`src/rtl/cpu_branch_pkg.sv`:
```
// Shared types and constants for the decode-stage branch resolver.
//   br_type_t  : ID_BrType encoding (B, B.cond, CBZ, CBNZ)
//   COND_*     : B.cond condition-field encodings
//   br_state_t : resolver FSM states
package cpu_branch_pkg;

  typedef enum logic [1:0] {
    B     = 2'b00,
    BCOND = 2'b01,
    CBZ   = 2'b10,
    CBNZ  = 2'b11
  } br_type_t;

  localparam logic [3:0] COND_EQ = 4'b0000;
  localparam logic [3:0] COND_NE = 4'b0001;
  localparam logic [3:0] COND_HS = 4'b0010;
  localparam logic [3:0] COND_LO = 4'b0011;
  localparam logic [3:0] COND_MI = 4'b0100;
  localparam logic [3:0] COND_PL = 4'b0101;
  localparam logic [3:0] COND_VS = 4'b0110;
  localparam logic [3:0] COND_VC = 4'b0111;
  localparam logic [3:0] COND_HI = 4'b1000;
  localparam logic [3:0] COND_LS = 4'b1001;
  localparam logic [3:0] COND_GE = 4'b1010;
  localparam logic [3:0] COND_LT = 4'b1011;
  localparam logic [3:0] COND_GT = 4'b1100;
  localparam logic [3:0] COND_LE = 4'b1101;
  localparam logic [3:0] COND_AL = 4'b1110;
  localparam logic [3:0] COND_NV = 4'b1111;  // behaves as always, like AL

  typedef enum logic [1:0] {
    IDLE  = 2'b00,
    STALL = 2'b01,
    FLUSH = 2'b10
  } br_state_t;

endpackage

```
`src/rtl/cond_eval.sv`:
```
// Combinational B.cond evaluator.
//   cond       : 4-bit condition field
//   n, z, v, c : effective NZVC flags
//   pass       : 1 when the condition holds
module cond_eval
  import cpu_branch_pkg::*;
(
  input  logic [3:0] cond,
  input  logic       n,
  input  logic       z,
  input  logic       v,
  input  logic       c,
  output logic       pass
);

  always_comb begin
    pass = 1'b1;
    unique case (cond)
      COND_EQ: pass = z;
      COND_NE: pass = ~z;
      COND_HS: pass = c;
      COND_LO: pass = ~c;
      COND_MI: pass = n;
      COND_PL: pass = ~n;
      COND_VS: pass = v;
      COND_VC: pass = ~v;
      COND_HI: pass = c & ~z;
      COND_LS: pass = ~(c & ~z);
      COND_GE: pass = (n == v);
      COND_LT: pass = (n != v);
      COND_GT: pass = ~z & (n == v);
      COND_LE: pass = ~(~z & (n == v));
      COND_AL: pass = 1'b1;
      COND_NV: pass = 1'b1;
      default: pass = 1'b1;
    endcase
  end

endmodule

```
`src/rtl/branch_resolver.sv`:
```
// Decode-stage branch resolver for the 5-stage LEGv8 pipeline.
// Holds the architectural NZVC register, resolves B / B.cond / CBZ / CBNZ
// in ID using same-cycle forwarded EX flags, and produces redirect, IF/ID
// flush and load-use stall, plus saturating branch statistics.
//   Inputs : ID_* decode-stage branch info, EX_* execute-stage flags and
//            register-write info.
//   Outputs: BrTaken/BrTarget redirect, Stall, Flush, FlagN/Z/V/C,
//            BrCount/TakenCount, dbg_state (current FSM state).
// Pipeline control semantics: Stall holds PC and IF/ID and bubbles ID/EX
// for exactly one cycle per branch; Flush and BrTaken are asserted together
// in the resolve cycle and the following cycle ignores ID (its content is
// the squashed wrong-path fetch).
module branch_resolver
  import cpu_branch_pkg::*;
#(
  parameter int CNT_W = 32
) (
  input  logic             clk,
  input  logic             reset,
  input  logic             ID_BrValid,
  input  logic [1:0]       ID_BrType,
  input  logic [3:0]       ID_Cond,
  input  logic [4:0]       ID_CbzReg,
  input  logic [63:0]      ID_CbzVal,
  input  logic [63:0]      ID_PC,
  input  logic [63:0]      ID_BrOffset,
  input  logic             EX_SetFlags,
  input  logic             EX_negative,
  input  logic             EX_zero,
  input  logic             EX_overflow,
  input  logic             EX_carryout,
  input  logic             EX_RegWrite,
  input  logic [4:0]       EX_destReg,
  output logic             BrTaken,
  output logic [63:0]      BrTarget,
  output logic             Stall,
  output logic             Flush,
  output logic             FlagN,
  output logic             FlagZ,
  output logic             FlagV,
  output logic             FlagC,
  output logic [CNT_W-1:0] BrCount,
  output logic [CNT_W-1:0] TakenCount,
  output br_state_t        dbg_state
);

  br_state_t        state, state_next;
  logic             flag_n, flag_z, flag_v, flag_c;
  logic             eff_n, eff_z, eff_v, eff_c;
  logic             cond_pass, hz, taken, resolve;
  logic [CNT_W-1:0] br_count, taken_count;

  // Same-cycle forward from EX wins over the stored flags.
  assign eff_n = EX_SetFlags ? EX_negative : flag_n;
  assign eff_z = EX_SetFlags ? EX_zero     : flag_z;
  assign eff_v = EX_SetFlags ? EX_overflow : flag_v;
  assign eff_c = EX_SetFlags ? EX_carryout : flag_c;

  cond_eval u_cond_eval (
    .cond (ID_Cond),
    .n    (eff_n),
    .z    (eff_z),
    .v    (eff_v),
    .c    (eff_c),
    .pass (cond_pass)
  );

  // CBZ/CBNZ whose source is still being produced in EX; XZR never waits.
  assign hz = ID_BrValid & ID_BrType[1] & EX_RegWrite &
              (EX_destReg == ID_CbzReg) & (ID_CbzReg != 5'd31);

  always_comb begin
    taken = 1'b0;
    unique case (br_type_t'(ID_BrType))
      B:       taken = 1'b1;
      BCOND:   taken = cond_pass;
      CBZ:     taken = (ID_CbzVal == 64'd0);
      CBNZ:    taken = (ID_CbzVal != 64'd0);
      default: taken = 1'b0;
    endcase
  end

  always_comb begin
    state_next = state;
    Stall      = 1'b0;
    BrTaken    = 1'b0;
    Flush      = 1'b0;
    resolve    = 1'b0;
    unique case (state)
      IDLE: begin
        if (hz) begin
          Stall      = 1'b1;
          state_next = STALL;
        end else begin
          resolve = ID_BrValid;
        end
      end
      // Hazard ignored here so a branch never stalls twice.
      STALL: begin
        resolve    = ID_BrValid;
        state_next = IDLE;
      end
      FLUSH:   state_next = IDLE;
      default: state_next = IDLE;
    endcase
    if (resolve && taken) begin
      BrTaken    = 1'b1;
      Flush      = 1'b1;
      state_next = FLUSH;
    end
  end

  always_ff @(posedge clk) begin
    if (reset) begin
      state       <= IDLE;
      flag_n      <= 1'b0;
      flag_z      <= 1'b0;
      flag_v      <= 1'b0;
      flag_c      <= 1'b0;
      br_count    <= '0;
      taken_count <= '0;
    end else begin
      state <= state_next;
      // EX always advances, so flags load regardless of FSM state.
      if (EX_SetFlags) begin
        flag_n <= EX_negative;
        flag_z <= EX_zero;
        flag_v <= EX_overflow;
        flag_c <= EX_carryout;
      end
      if (resolve && (br_count != '1))
        br_count <= br_count + CNT_W'(1);
      if (resolve && taken && (taken_count != '1))
        taken_count <= taken_count + CNT_W'(1);
    end
  end

  assign BrTarget   = ID_PC + ID_BrOffset;
  assign FlagN      = flag_n;
  assign FlagZ      = flag_z;
  assign FlagV      = flag_v;
  assign FlagC      = flag_c;
  assign BrCount    = br_count;
  assign TakenCount = taken_count;
  assign dbg_state  = state;

endmodule

```
`config.mk`:
```
export PLATFORM = asap7
export DESIGN_NAME = branch_resolver
export DESIGN_NICKNAME = d
export VERILOG_FILES = /design/src/rtl/cpu_branch_pkg.sv /design/src/rtl/cond_eval.sv /design/src/rtl/branch_resolver.sv
export SDC_FILE = /design/constraint.sdc
export NUM_CORES = 1
export LEC_CHECK = 0
export ABC_AREA = 0
export BUFFER_PORTS_ARGS = -buffer_cell BUFx2_ASAP7_75t_R
export CORE_ASPECT_RATIO = 2
export CORE_MARGIN = 1
export CORE_UTILIZATION = 30
export CORNER = TC
export DETAILED_ROUTE_END_ITERATION = 8
export GPL_ROUTABILITY_DRIVEN = 0
export PLACE_DENSITY = 0.6
export SLEW_MARGIN = 10
export SYNTH_ARGS = -nofsm -noshare
export SYNTH_HDL_FRONTEND = slang
export SYNTH_HIERARCHICAL = 1
export SYNTH_MINIMUM_KEEP_SIZE = 0
export SYNTH_SLANG_ARGS = --single-unit
```
`constraint.sdc`:
```
# times in ps, capacitances in fF
create_clock -name clk -period 460 [get_ports clk]
set_input_delay 92 -clock clk [delete_from_list [all_inputs] [get_ports clk]]
set_output_delay 92 -clock clk [all_outputs]
set_load 10 [all_outputs]
```
==> Word-level counts from Yosys, hierarchy flattened <==
Cells that the tools add are included.
{ "word_totals": {"regBits": 70} }
{ "classes": {"n_addsub": 3, "n_eq_ne": 26, "n_mux": 14, "bitwise_logic": 13, "reduce_logical": 10} }
{ "op_table": {"columns": ["cell", "count"], "rows": [
  ["adder 32 x 1 -> 32 bit, second input constant", 2],
  ["adder 64 bit", 1],
  ["logical NOT 64 bit", 1],
  ["!= test 32 bit, second input constant", 2],
  ["nonzero test 64 bit", 1],
  ["equality test 4 bit, second input constant", 8],
  ["equality test 4 x 3 -> 1 bit, second input constant", 4],
  ["case mux 1 bit (15 select lines)", 1],
  ["equality test 4 x 2 -> 1 bit, second input constant", 2],
  ["2-to-1 mux 1 bit", 8],
  ["NOT 1 bit", 7],
  ["bitwise AND 1 bit", 6],
  ["2-to-1 mux 2 bit", 3],
  ["equality test 5 bit", 1],
  ["!= test 5 bit, second input constant", 1],
  ["equality test 2 x 1 -> 1 bit, second input constant", 2],
  ["equality test 2 bit, second input constant", 2],
  ["equality test 4 x 1 -> 1 bit, second input constant", 1],
  ["logical NOT 2 bit", 2],
  ["logical NOT 4 bit", 1],
  ["case mux 1 bit (4 select lines)", 1],
  ["logical AND 1 bit", 3],
  ["!= test 3 bit, second input constant", 1],
  ["OR reduction 3 bit", 1],
  ["4 further kinds", 4]
]} }

==> Depth between registers and ports, before layout <==
Gate-level depths: netlist of run 1.
{ "depth": {"word_depth": 8, "depth_mapped": 15, "ltp_nobuf": 13} }

==> By module <==
Netlist of run 1, hierarchy kept.
{ "modules_own_cells": {"columns": ["mod", "instances", "cells_per_inst", "area_per_inst_um2"], "rows": [
  ["branch_resolver", 1, 1172, 136.075],
  ["cond_eval", 1, 25, 2.508]
]} }

==> Worst setup path after synthesis of run 1 <==
Ideal clock, no wire load.
{ "synth_timing": {"path_type": "input port to output port", "startpoint": "in EX_SetFlags", "endpoint": "out Flush", "t_arrival_ps": 441.1, "slack_ps": -73.1, "path_stages": 13, "path_cell_list": "BUFx2 > NOR2x1 > AO21x1 > XOR2x1 > OR2x2 > XNOR2x1 > AND4x1 > OR4x1 > INVx1 > OA21x2 > AOI211x1 > BUFx2 > BUFx2"} }
{ "synth_between": {"elab_chain_cells": 8, "elab_cells_between_ends": 18, "cone_classes": "eq/ne (2); mux (7); bitwise (8); reduce/logical (1)"} }
{ "synth_rtl": {"columns": ["item", "line", "text"], "rows": [
  ["from (decl)", "branch_resolver.sv:27", "input logic EX_SetFlags,"],
  ["2-to-1 mux 1 bit (*)", null, null],
  ["named net eff_n", "branch_resolver.sv:49", "logic eff_n, eff_z, eff_v, eff_c;"],
  ["equality test 1 bit", "cond_eval.sv:29, cond_eval.sv:31, cond_eval.sv:32", null],
  ["bitwise AND 1 bit", "cond_eval.sv:31, cond_eval.sv:32", null],
  ["NOT 1 bit", "cond_eval.sv:32", "COND_LE: pass = ~(~z & (n == v));"],
  ["case mux 1 bit (15 select lines) (*)", "cond_eval.sv:18", "unique case (cond)"],
  ["named net cond_pass", "branch_resolver.sv:50", "logic cond_pass, hz, taken, resolve;"],
  ["case mux 1 bit (4 select lines) (*)", "branch_resolver.sv:74", "unique case (br_type_t'(ID_BrType))"],
  ["logical AND 1 bit (*)", "branch_resolver.sv:106", "if (resolve && taken) begin"],
  ["2-to-1 mux 1 bit (*)", null, null],
  ["to (decl)", "branch_resolver.sv:37", "output logic Flush,"]
]} }
Mark *: on every way through the listed nets, which the timed path passes. The rest lies on a longest branch.

==> Worst setup path after layout of run 1 <==
{ "layout_timing": {"startpoint": "in ID_PC[0]", "endpoint": "out BrTarget[36]"} }
{ "layout_between": {"elab_chain_cells": 1} }
{ "layout_rtl": {"columns": ["item", "line", "text"], "rows": [
  ["from (decl)", "branch_resolver.sv:25", "input logic [63:0] ID_PC,"],
  ["adder 64 bit", "branch_resolver.sv:138", "assign BrTarget = ID_PC + ID_BrOffset;"],
  ["to (decl)", "branch_resolver.sv:35", "output logic [63:0] BrTarget,"]
]} }
Every way passes these cells.

==> results of run 1 <==
stage by stage:
step / setup WS (ps) / instance area [µm²] / hold WS, ps
detailed placement: -76.03 / 196.1 / 57.45
global placement: -76.78 / 196.1 / 57.20
global route: -64.69 / 209.5 / 59.51
finish: -54.09 / 209.5 / 56.99
floorplan: -26.79 / 140.2 / 54.57
CTS: -57.71 / 208.0 / 57.62
final cells by class:
cell class	count	area [µm²]	area share, %
repair buffers	668	61.25	29.23
well taps	224	6.532	3.117
flip-flops and latches	70	20.41	9.742
clock buffers	13	3.091	1.475
multi-input cells	1004	113.6	54.23
inverters	99	4.345	2.074
clock inverters	3	0.2770	0.1322
how the worst max path moves through the flow:
stage              startpoint            to  slack, ps  cells past startpoint
2_1_floorplan        ID_PC[0]  BrTarget[40]        -27                     10
3_3_place_gp         ID_PC[0]  BrTarget[52]        -77                     13
3_5_place_dp         ID_PC[0]  BrTarget[52]        -76                     13
4_1_cts        ID_BrOffset[0]  BrTarget[36]        -58                     13
5_1_grt              ID_PC[0]  BrTarget[36]        -65                     13
6_report             ID_PC[0]  BrTarget[36]        -54                     13
layer usage:
layer  global-route usage [%]  vias to the layer above  part of all wire (%)
M7                          0                        -                     0
M6                          0                        0                     0
M5                      1.292                        2                   2.3
M4                      3.874                      103                    12
M3                      16.11                      776                    42
M2                      22.59                     7250                    43
M1                          -                     5599                     -
power by group through the flow:
stage	sequential [mW]	clock (mW)	combinational, mW
after CTS	0.184	0.221	0.679
after global placement	0.190	0	0.614
after detailed placement	0.190	0	0.614
final	0.184	0.218	0.685
after global routing	0.184	0.227	0.706
after floorplan	0.190	0	0.414
kinds of logic after synthesis:
kind of cell	count (synthesis)	synth area share [%]
AND/OR/NAND/NOR	501	33.56
AO/OA/AOI/OAI	303	25.20
flip-flops	70	14.73
adder cells (fa/ha/maj)	54	5.166
XOR/XNOR	146	16.93
buffers and inverters	123	4.419
registers in the layout (all words and copies together) (netlist names):
name        count
BrCount        32
FlagC           1
FlagN           1
FlagV           1
FlagZ           1
TakenCount     32
dbg_state       2
synthesized netlist by cell type (5+ instances only):
cell,count
AND3x1,85
BUFx2,21
INVx1,99
OR2x2,48
MAJx2,53
OA21x2,27
AND4x1,37
OA211x2,33
OR4x1,33
AND2x2,155
NOR3x1,5
AOI21x1,28
NOR2x1,30
AO32x1,6
AO21x1,124
OR3x1,44
AOI221x1,5
NAND2x1,43
OAI21x1,22
AO211x2,7
AO221x1,31
XNOR2x2,51
XOR2x2,92
OR5x1,9
DFFHQNx1,70
AO31x2,5
worst max-delay path: cells and delay by family:
kind / cells / cell delay (ps)
compound gates: 5 / 150
xor+xnor: 1 / 35
simple gates: 1 / 19
buf+inv: 4 / 68
fa+ha+maj: 2 / 54
what timing repair did:
item,in CTS,in global routing
resized for setup,237,25
setup buffers,19,5
gates cloned,0,0
endpoints found under the setup margin,57,53
pin swaps,111,51
==> impl_metrics.ini, run 1 <==
[timing]
grt_setup_unrepaired = true
post-route-period-util_pct = 111.8
worstMarginPinSlew_ps = 119.1
max_slew_margin_pct = 62.77
min_period_ps = 514.1
clock_skew_ps = 3.709
drv_slew = 0
setup_tns_ps = -1760
hold_viol = 0
setup_viol = 49
layout_setup_ws_ps = -54.09
maxClockFrequency_mhz = 1945

[global_route]
grt_pass1_vias = 12819
grt_overflow = 0
grt_usage_pct = 8.958
grt_pass1_wl_um = 6508
grt_max_degree = 31

[pwr]
power_frac_clock_pct = 20.0
swShare_pct = 38.70
leakagePower_nw = 202.1
switchingPower_uw = 420.6
irDropWorstVdd_mv = 2.138
power_per_cell_area_mw_per_mm2 = 5187
power_frac_comb_pct = 63.0
power.total_mw = 1.087
internal_power_uw = 665.9
pwr-share-seq_pct = 16.9

[die]
chipHeight_um = 32.39
core_um2 = 457.2
die_area_um2 = 557.1
die_w_um = 17.20
pin_count = 354
initial_core_util_pct = 30.31
rows = 112

[run_status]
failed_checks = setup timing
outcome = finished, violations left

[setup_path]
cpPeakStageDelay_ps = 35
path_class = input port to output pin
r2r-start = FlagV
crit_chain = BUFx12f -> AND2x4 -> FAx1 -> INVx1 -> MAJx2 -> OA211x2 -> OA21x2 -> BUFx6f -> OA31x2 -> OA211x2 -> OA21x2 -> XOR2x2 -> BUFx6f
crit_required_ps = 368
r2r-end = TakenCount[28]
critPathMaxFanout = 3
r2r_setup_slack_ps = 13
critPathLaunchType = input port
worstRegToRegCells = 17
crit_path_end_kind = output pin
cpMaxStageDelayCell = OA211x2
arrival_ps = 422

[synth]
yosysTopAreaCellShare_pct = 14.73
ys_types = 42
yosysTopAreaCell = DFFHQNx1
syn_nets = 1415
synth-seq-cells = 70
synth.avg_cell_area_um2 = 0.1158
async_flop_share_pct = 0
synth-seq-area-share_pct = 14.73
synthesis.area_um2 = 138.6
synth_area_leaders = DFFHQNx1, XOR2x2, AND2x2
synth_ff_type = DFFHQNx1
ys_warn_count = 33
synthCells = 1197

[clock_tree]
cts-buffers-inserted = 9
insertion_delay_ps = 55
cts_tree = done
clk_pin_slew_worst_paths_ps = 16
h-tree-depth = 3
cts_sinks = 70
cts_buffer_depth = 2
cts_hold_buf = 0
cts-root-buf = BUFx8

[layout]
nFillCells = 2398
area_growth_pct = 51.19
antenna_cells = 0
layout_commonest_cell = BUFx3
fin_cells = 2081
final_cell_mix = BUFx3, BUFx2, AND2x2
fin_nets = 2070
finalCoreUtilization_pct = 45.83
drive_gt1_share_pct = 64.03

[route]
drt_wl_total_um = 4287
antenna_left = 0
via_per_inst = 6.598
avgRoutedWirePerCell_um = 2.060
vias = 13730
wl_m2_um = 1857
wl_m4_um = 511
drc = 0
wl_m3_um = 1819
first_pass_iters = 4
dr.first_iter.drc_count = 236

[placed_design]
dpl.cell_count = 2044
port_buffers = 353
post-dp-hpwl_um = 3738

[hold_path]
whs_path_depth = 1
hp-start = TakenCount[19]
holdPathEnd = TakenCount[19]
hp-class = flip-flop to flip-flop

[job]
cap_violations = 0
(Power assumes the default switching activity.)
==> inputs of run 2 (changes only) <==
Settings changed: CELL_PAD_IN_SITES_DETAIL_PLACEMENT set to 1, CELL_PAD_IN_SITES_GLOBAL_PLACEMENT set to 1, CORE_MARGIN 1 to 1.2, PLACE_DENSITY 0.6 to 0.74, TNS_END_PERCENT set to 10.
==> impl_metrics.ini, run 2 (same netlist as run 1, synthesis figures left out) <==
[die]
die_area_um2 = 577.1
rows = 112
chipHeight_um = 32.79
pin_count = 354
die_w_um = 17.60
initial_core_util_pct = 30.31
core_um2 = 457.2

[setup_path]
critPathLaunchType = input port
crit_cells = 13
r2r_setup_slack_ps = -17
critPathMaxFanout = 3
cpMaxStageDelayCell = XOR2x2
crit_chain = BUFx12f -> AND2x4 -> FAx1 -> INVx1 -> MAJx2 -> OA211x2 -> OA21x2 -> BUFx6f -> OA31x2 -> OA211x2 -> OA21x2 -> XOR2x2 -> BUFx6f
path_class = input port to output pin
worstRegToRegCells = 17
crit_required_ps = 368
path_buf_inv = 4
critical-path-top-delay-family = compound AO/OA/AOI/OAI gates
arrival_ps = 427
crit_path_end_kind = output pin
cpPeakStageDelay_ps = 36

[hold_path]
hp-class = flip-flop to flip-flop
whs_path_depth = 1

[global_route]
grt_pass1_vias = 13407
grt_usage_pct = 9.437
grt_pass1_wl_um = 7030
grt_max_degree = 31
grt_overflow = 0

[route]
avgRoutedWirePerCell_um = 2.261
vias = 13828
drc = 0
drt_wl_total_um = 4647
dr.first_iter.drc_count = 220
first_pass_iters = 4
antenna_left = 0
via_per_inst = 6.729

[layout]
regArea_um2 = 20.41
final_cell_mix = BUFx2, BUFx3, AND2x2
area_growth_pct = 47.58
nFillCells = 3211
multiInputGateArea_um2 = 113.1
antenna_cells = 0
drive_gt1_share_pct = 63.35
layout_commonest_cell = BUFx2
fin_nets = 2044
fin_area_um2 = 204.5

[timing]
maxClockFrequency_mhz = 1929
worstMarginPinSlew_ps = 117.8
clock_skew_ps = 3.686
post-route-period-util_pct = 112.7
drv_slew = 0
min_period_ps = 518.5
layout_setup_ws_ps = -58.52
setup_tns_ps = -1645
max_slew_margin_pct = 63.18
setup_viol = 62
grt_setup_unrepaired = true
hold_viol = 0

[pwr]
internal_power_uw = 648.9
swShare_pct = 39.22
switchingPower_uw = 418.9
power_frac_comb_pct = 63.0
irDropWorstVdd_mv = 2.547
power_per_cell_area_mw_per_mm2 = 5222
leakagePower_nw = 194.8
pwr-share-seq_pct = 17.3
power_frac_clock_pct = 19.8

[clock_tree]
cts_hold_buf = 0
cts_tree = done
cts_sinks = 70
cts-buffers-inserted = 9
clk_pin_slew_worst_paths_ps = 17
cts_buffer_depth = 2
insertion_delay_ps = 55
h-tree-depth = 3
cts-root-buf = BUFx8

[job]
cap_violations = 0

[placed_design]
post-dp-hpwl_um = 4029
port_buffers = 353
dpl-instance-area_um2 = 194.7

[run_status]
outcome = finished, violations left
failed_checks = setup timing
-- run 2: changes by cell type in the layout (fill, tap and decap cells not counted), sizes merged --
cell	previous run	this run
BUF	681	657
INV	102	100
-- run 2: worst paths after layout --
check / from / endpoint
worst min-delay path: TakenCount[19] / TakenCount[19]
worst max-delay path: ID_BrOffset[0] / BrTarget[36]
worst max register to register: FlagV / TakenCount[14]
worst min register to register: TakenCount[19] / TakenCount[19]
-- run 2: power groups by stage --
stage | registers (mW) | logic [mW] | clock network (mW)
global route | 0.184 | 0.694 | 0.220
finish | 0.184 | 0.672 | 0.211
CTS | 0.184 | 0.668 | 0.215
global placement | 0.190 | 0.612 | 0
detailed placement | 0.190 | 0.614 | 0
floorplan | 0.190 | 0.411 | 0
-- run 2: repair_timing --
action,in CTS,in global routing
setup buffers,6,4
pin swaps,60,31
endpoints found under the setup margin,56,80
gates resized for setup,178,17
-- run 2: layer usage --
metal,routed length [µm],global-route usage (%)
M2,1876,22.32
M3,2044,17.83
M4,597,4.317
M5,128,1.720
M6,0,0
M7,0,0
-- run 2: final cells by class --
class / instances / share of cell area (%)
multi-input cells: 1004 / 55.31
repair buffers: 642 / 27.80
flip-flops and latches: 70 / 9.981
well taps: 224 / 3.194
inverters: 99 / 2.124
clock buffers: 15 / 1.533
clock inverters: 1 / 0.04990
-- run 2: worst register-to-register path, stage by stage (launching register included) --
cell and delay [ps]:
DFFHQNx1 58, NOR2x1 13, AO21x2 31, XOR2x1 30, OR3x1 30, OA211x2 39, AOI21x1 12, OR4x1 18
INVx1 10, OA21x2 25, AOI211x1 21, BUFx6f 26, BUFx6f 21, BUFx12f 18, BUFx12f 20, AND4x1 42
XNOR2x2 39, AND2x2 19
-- run 2: metrics by stage --
step           hold slack, ps  utilization, %  power (mW)  cells  setup WS [ps]
2_1_floorplan           54.57               -      0.6011   1197         -27.15
3_3_place_gp            56.92           42.59      0.8023   2029         -81.72
3_5_place_dp            60.06           42.59      0.8045   2029         -83.09
4_1_cts                 60.25           44.51       1.067   2051         -61.60
5_1_grt                 62.74           44.73       1.098   2055         -67.30
6_report                59.90           44.73       1.068   2055         -58.52
==> inputs of run 3 (changes only) <==
Settings changed: CORE_UTILIZATION 30 to 36, PLACE_DENSITY 0.74 to 0.85.
==> impl_metrics.ini, run 3 (same netlist as run 1, synthesis figures left out) <==
[setup_path]
arrival_ps = 435
cpMaxStageDelayCell = OA211x2
crit_chain = BUFx12f -> AND2x4 -> FAx1 -> INVx1 -> MAJx2 -> OA211x2 -> OA21x2 -> BUFx6f -> OA31x2 -> OA211x2 -> OA21x2 -> XOR2x2 -> BUFx6f
r2r_setup_slack_ps = 8
critical-path-top-delay-family = compound AO/OA/AOI/OAI gates
crit_path_end_kind = output pin
critPathLaunchType = input port
worstRegToRegCells = 16
path_buf_inv = 4
crit_required_ps = 368
r2r-start = FlagV
cpPeakStageDelay_ps = 35
critPathMaxFanout = 3
path_class = input port to output pin
r2r-end = TakenCount[17]

[route]
vias = 14265
drc = 0
first_pass_iters = 4
dr.first_iter.drc_count = 227
drt_wl_total_um = 5555
avgRoutedWirePerCell_um = 2.745
via_per_inst = 7.048
wl_m2_um = 1509
wl_m3_um = 2991
route.top_layer_used = M7
wl_m4_um = 582
antenna_left = 0

[global_route]
grt_overflow = 0
grt_max_degree = 27
grt_pass1_vias = 14876
grt_usage_pct = 13.12
grt_pass1_wl_um = 8034

[timing]
drv_slew = 0
grt_setup_unrepaired = true
setup_viol = 52
hold_ws_ps = 60.17
hold_viol = 0
clock_skew_ps = 3.146
setup_tns_ps = -1819
layout_setup_ws_ps = -66.55
post-route-period-util_pct = 114.5
maxClockFrequency_mhz = 1899
max_slew_margin_pct = 65.53
worstMarginPinSlew_ps = 110.3
min_period_ps = 526.5

[run_status]
outcome = finished, violations left
failed_checks = setup timing

[hold_path]
holdPathEnd = TakenCount[19]
whs_path_depth = 1
hp-start = TakenCount[19]
hp-class = flip-flop to flip-flop

[layout]
finalCoreUtilization_pct = 52.80
final_cell_mix = BUFx2, BUFx3, AND2x2
drive_gt1_share_pct = 62.80
fin_nets = 2036
layout_commonest_cell = BUFx2
area_growth_pct = 45.06
antenna_cells = 0

[pwr]
power_per_cell_area_mw_per_mm2 = 5071
switchingPower_uw = 420.8
power_frac_comb_pct = 66.5
power.total_mw = 1.019
pwr-share-seq_pct = 18.1
power_frac_clock_pct = 15.4
swShare_pct = 41.28
leakagePower_nw = 189.5
irDropWorstVdd_mv = 1.755
internal_power_uw = 598.4

[die]
rows = 102
initial_core_util_pct = 36.40
die_area_um2 = 490.6
pin_count = 354
chipHeight_um = 30.15
die_w_um = 16.27
core_um2 = 380.7

[clock_tree]
insertion_delay_ps = 54
cts_buffer_depth = 2
cts-buffers-inserted = 9
cts-root-buf = BUFx8
h-tree-depth = 3
cts_tree = done
clk_pin_slew_worst_paths_ps = 15
cts_sinks = 70

[placed_design]
port_buffers = 353
post-dp-hpwl_um = 4785

[job]
cap_violations = 0
[run 3: changes by cell type in the layout (fill, tap and decap cells not counted), moves of 3 or more]
cell     delta
BUFx3      -10
BUFx2       +3
AND3x4      -3
BUFx12f     -4
[run 3: power by group through the flow]
| stage | Combinational (mW) | Sequential (mW) | Clock (mW) |
|---|---|---|---|
| 2_1_floorplan | 0.411 | 0.190 | 0 |
| 3_3_place_gp | 0.613 | 0.190 | 0 |
| 3_5_place_dp | 0.621 | 0.190 | 0 |
| 4_1_cts | 0.672 | 0.185 | 0.157 |
| 5_1_grt | 0.695 | 0.185 | 0.163 |
| 6_report | 0.678 | 0.185 | 0.157 |
[run 3: repair_timing]
item	in CTS	in global routing
setup buffers	2	1
hold buffers	0	0
pin swaps	54	14
setup endpoints to repair	56	55
gates resized for setup	170	7
[run 3: worst max path at each step]
stage,startpoint,to,slack [ps],cells past startpoint
floorplan,ID_PC[0],BrTarget[40],-27,10
global placement,ID_PC[0],BrTarget[40],-80,12
detailed placement,ID_PC[0],BrTarget[40],-86,12
CTS,ID_BrOffset[0],BrTarget[36],-58,13
global route,ID_BrOffset[0],BrTarget[36],-71,13
finish,ID_BrOffset[0],BrTarget[36],-67,13
[run 3: metal layers]
metal / vias to the layer above / track usage (%)
M5: 12 / 6.254
M2: 7564 / 19.30
M7: - / 0.6995
M3: 899 / 31.11
M6: 12 / 0.01283
M4: 249 / 6.039
M1: 5529 / -
[run 3: cell type report]
cell class,instances,area [µm²]
inverters,99,4.330
well taps,204,5.949
fillers,2900,179.7
clock buffers,13,2.216
flip-flops and latches,70,20.41
repair buffers,634,55.52
multi-input cells,1004,112.6
[run 3: through the flow]
stage / instances / cell area [µm²] / setup WS (ps)
after floorplan: 1197 / 139.3 / -27.15
after global placement: 2008 / 194.1 / -79.70
after detailed placement: 2008 / 194.1 / -86.04
after CTS: 2023 / 200.7 / -57.54
after global routing: 2024 / 201.0 / -71.45
final: 2024 / 201.0 / -66.55
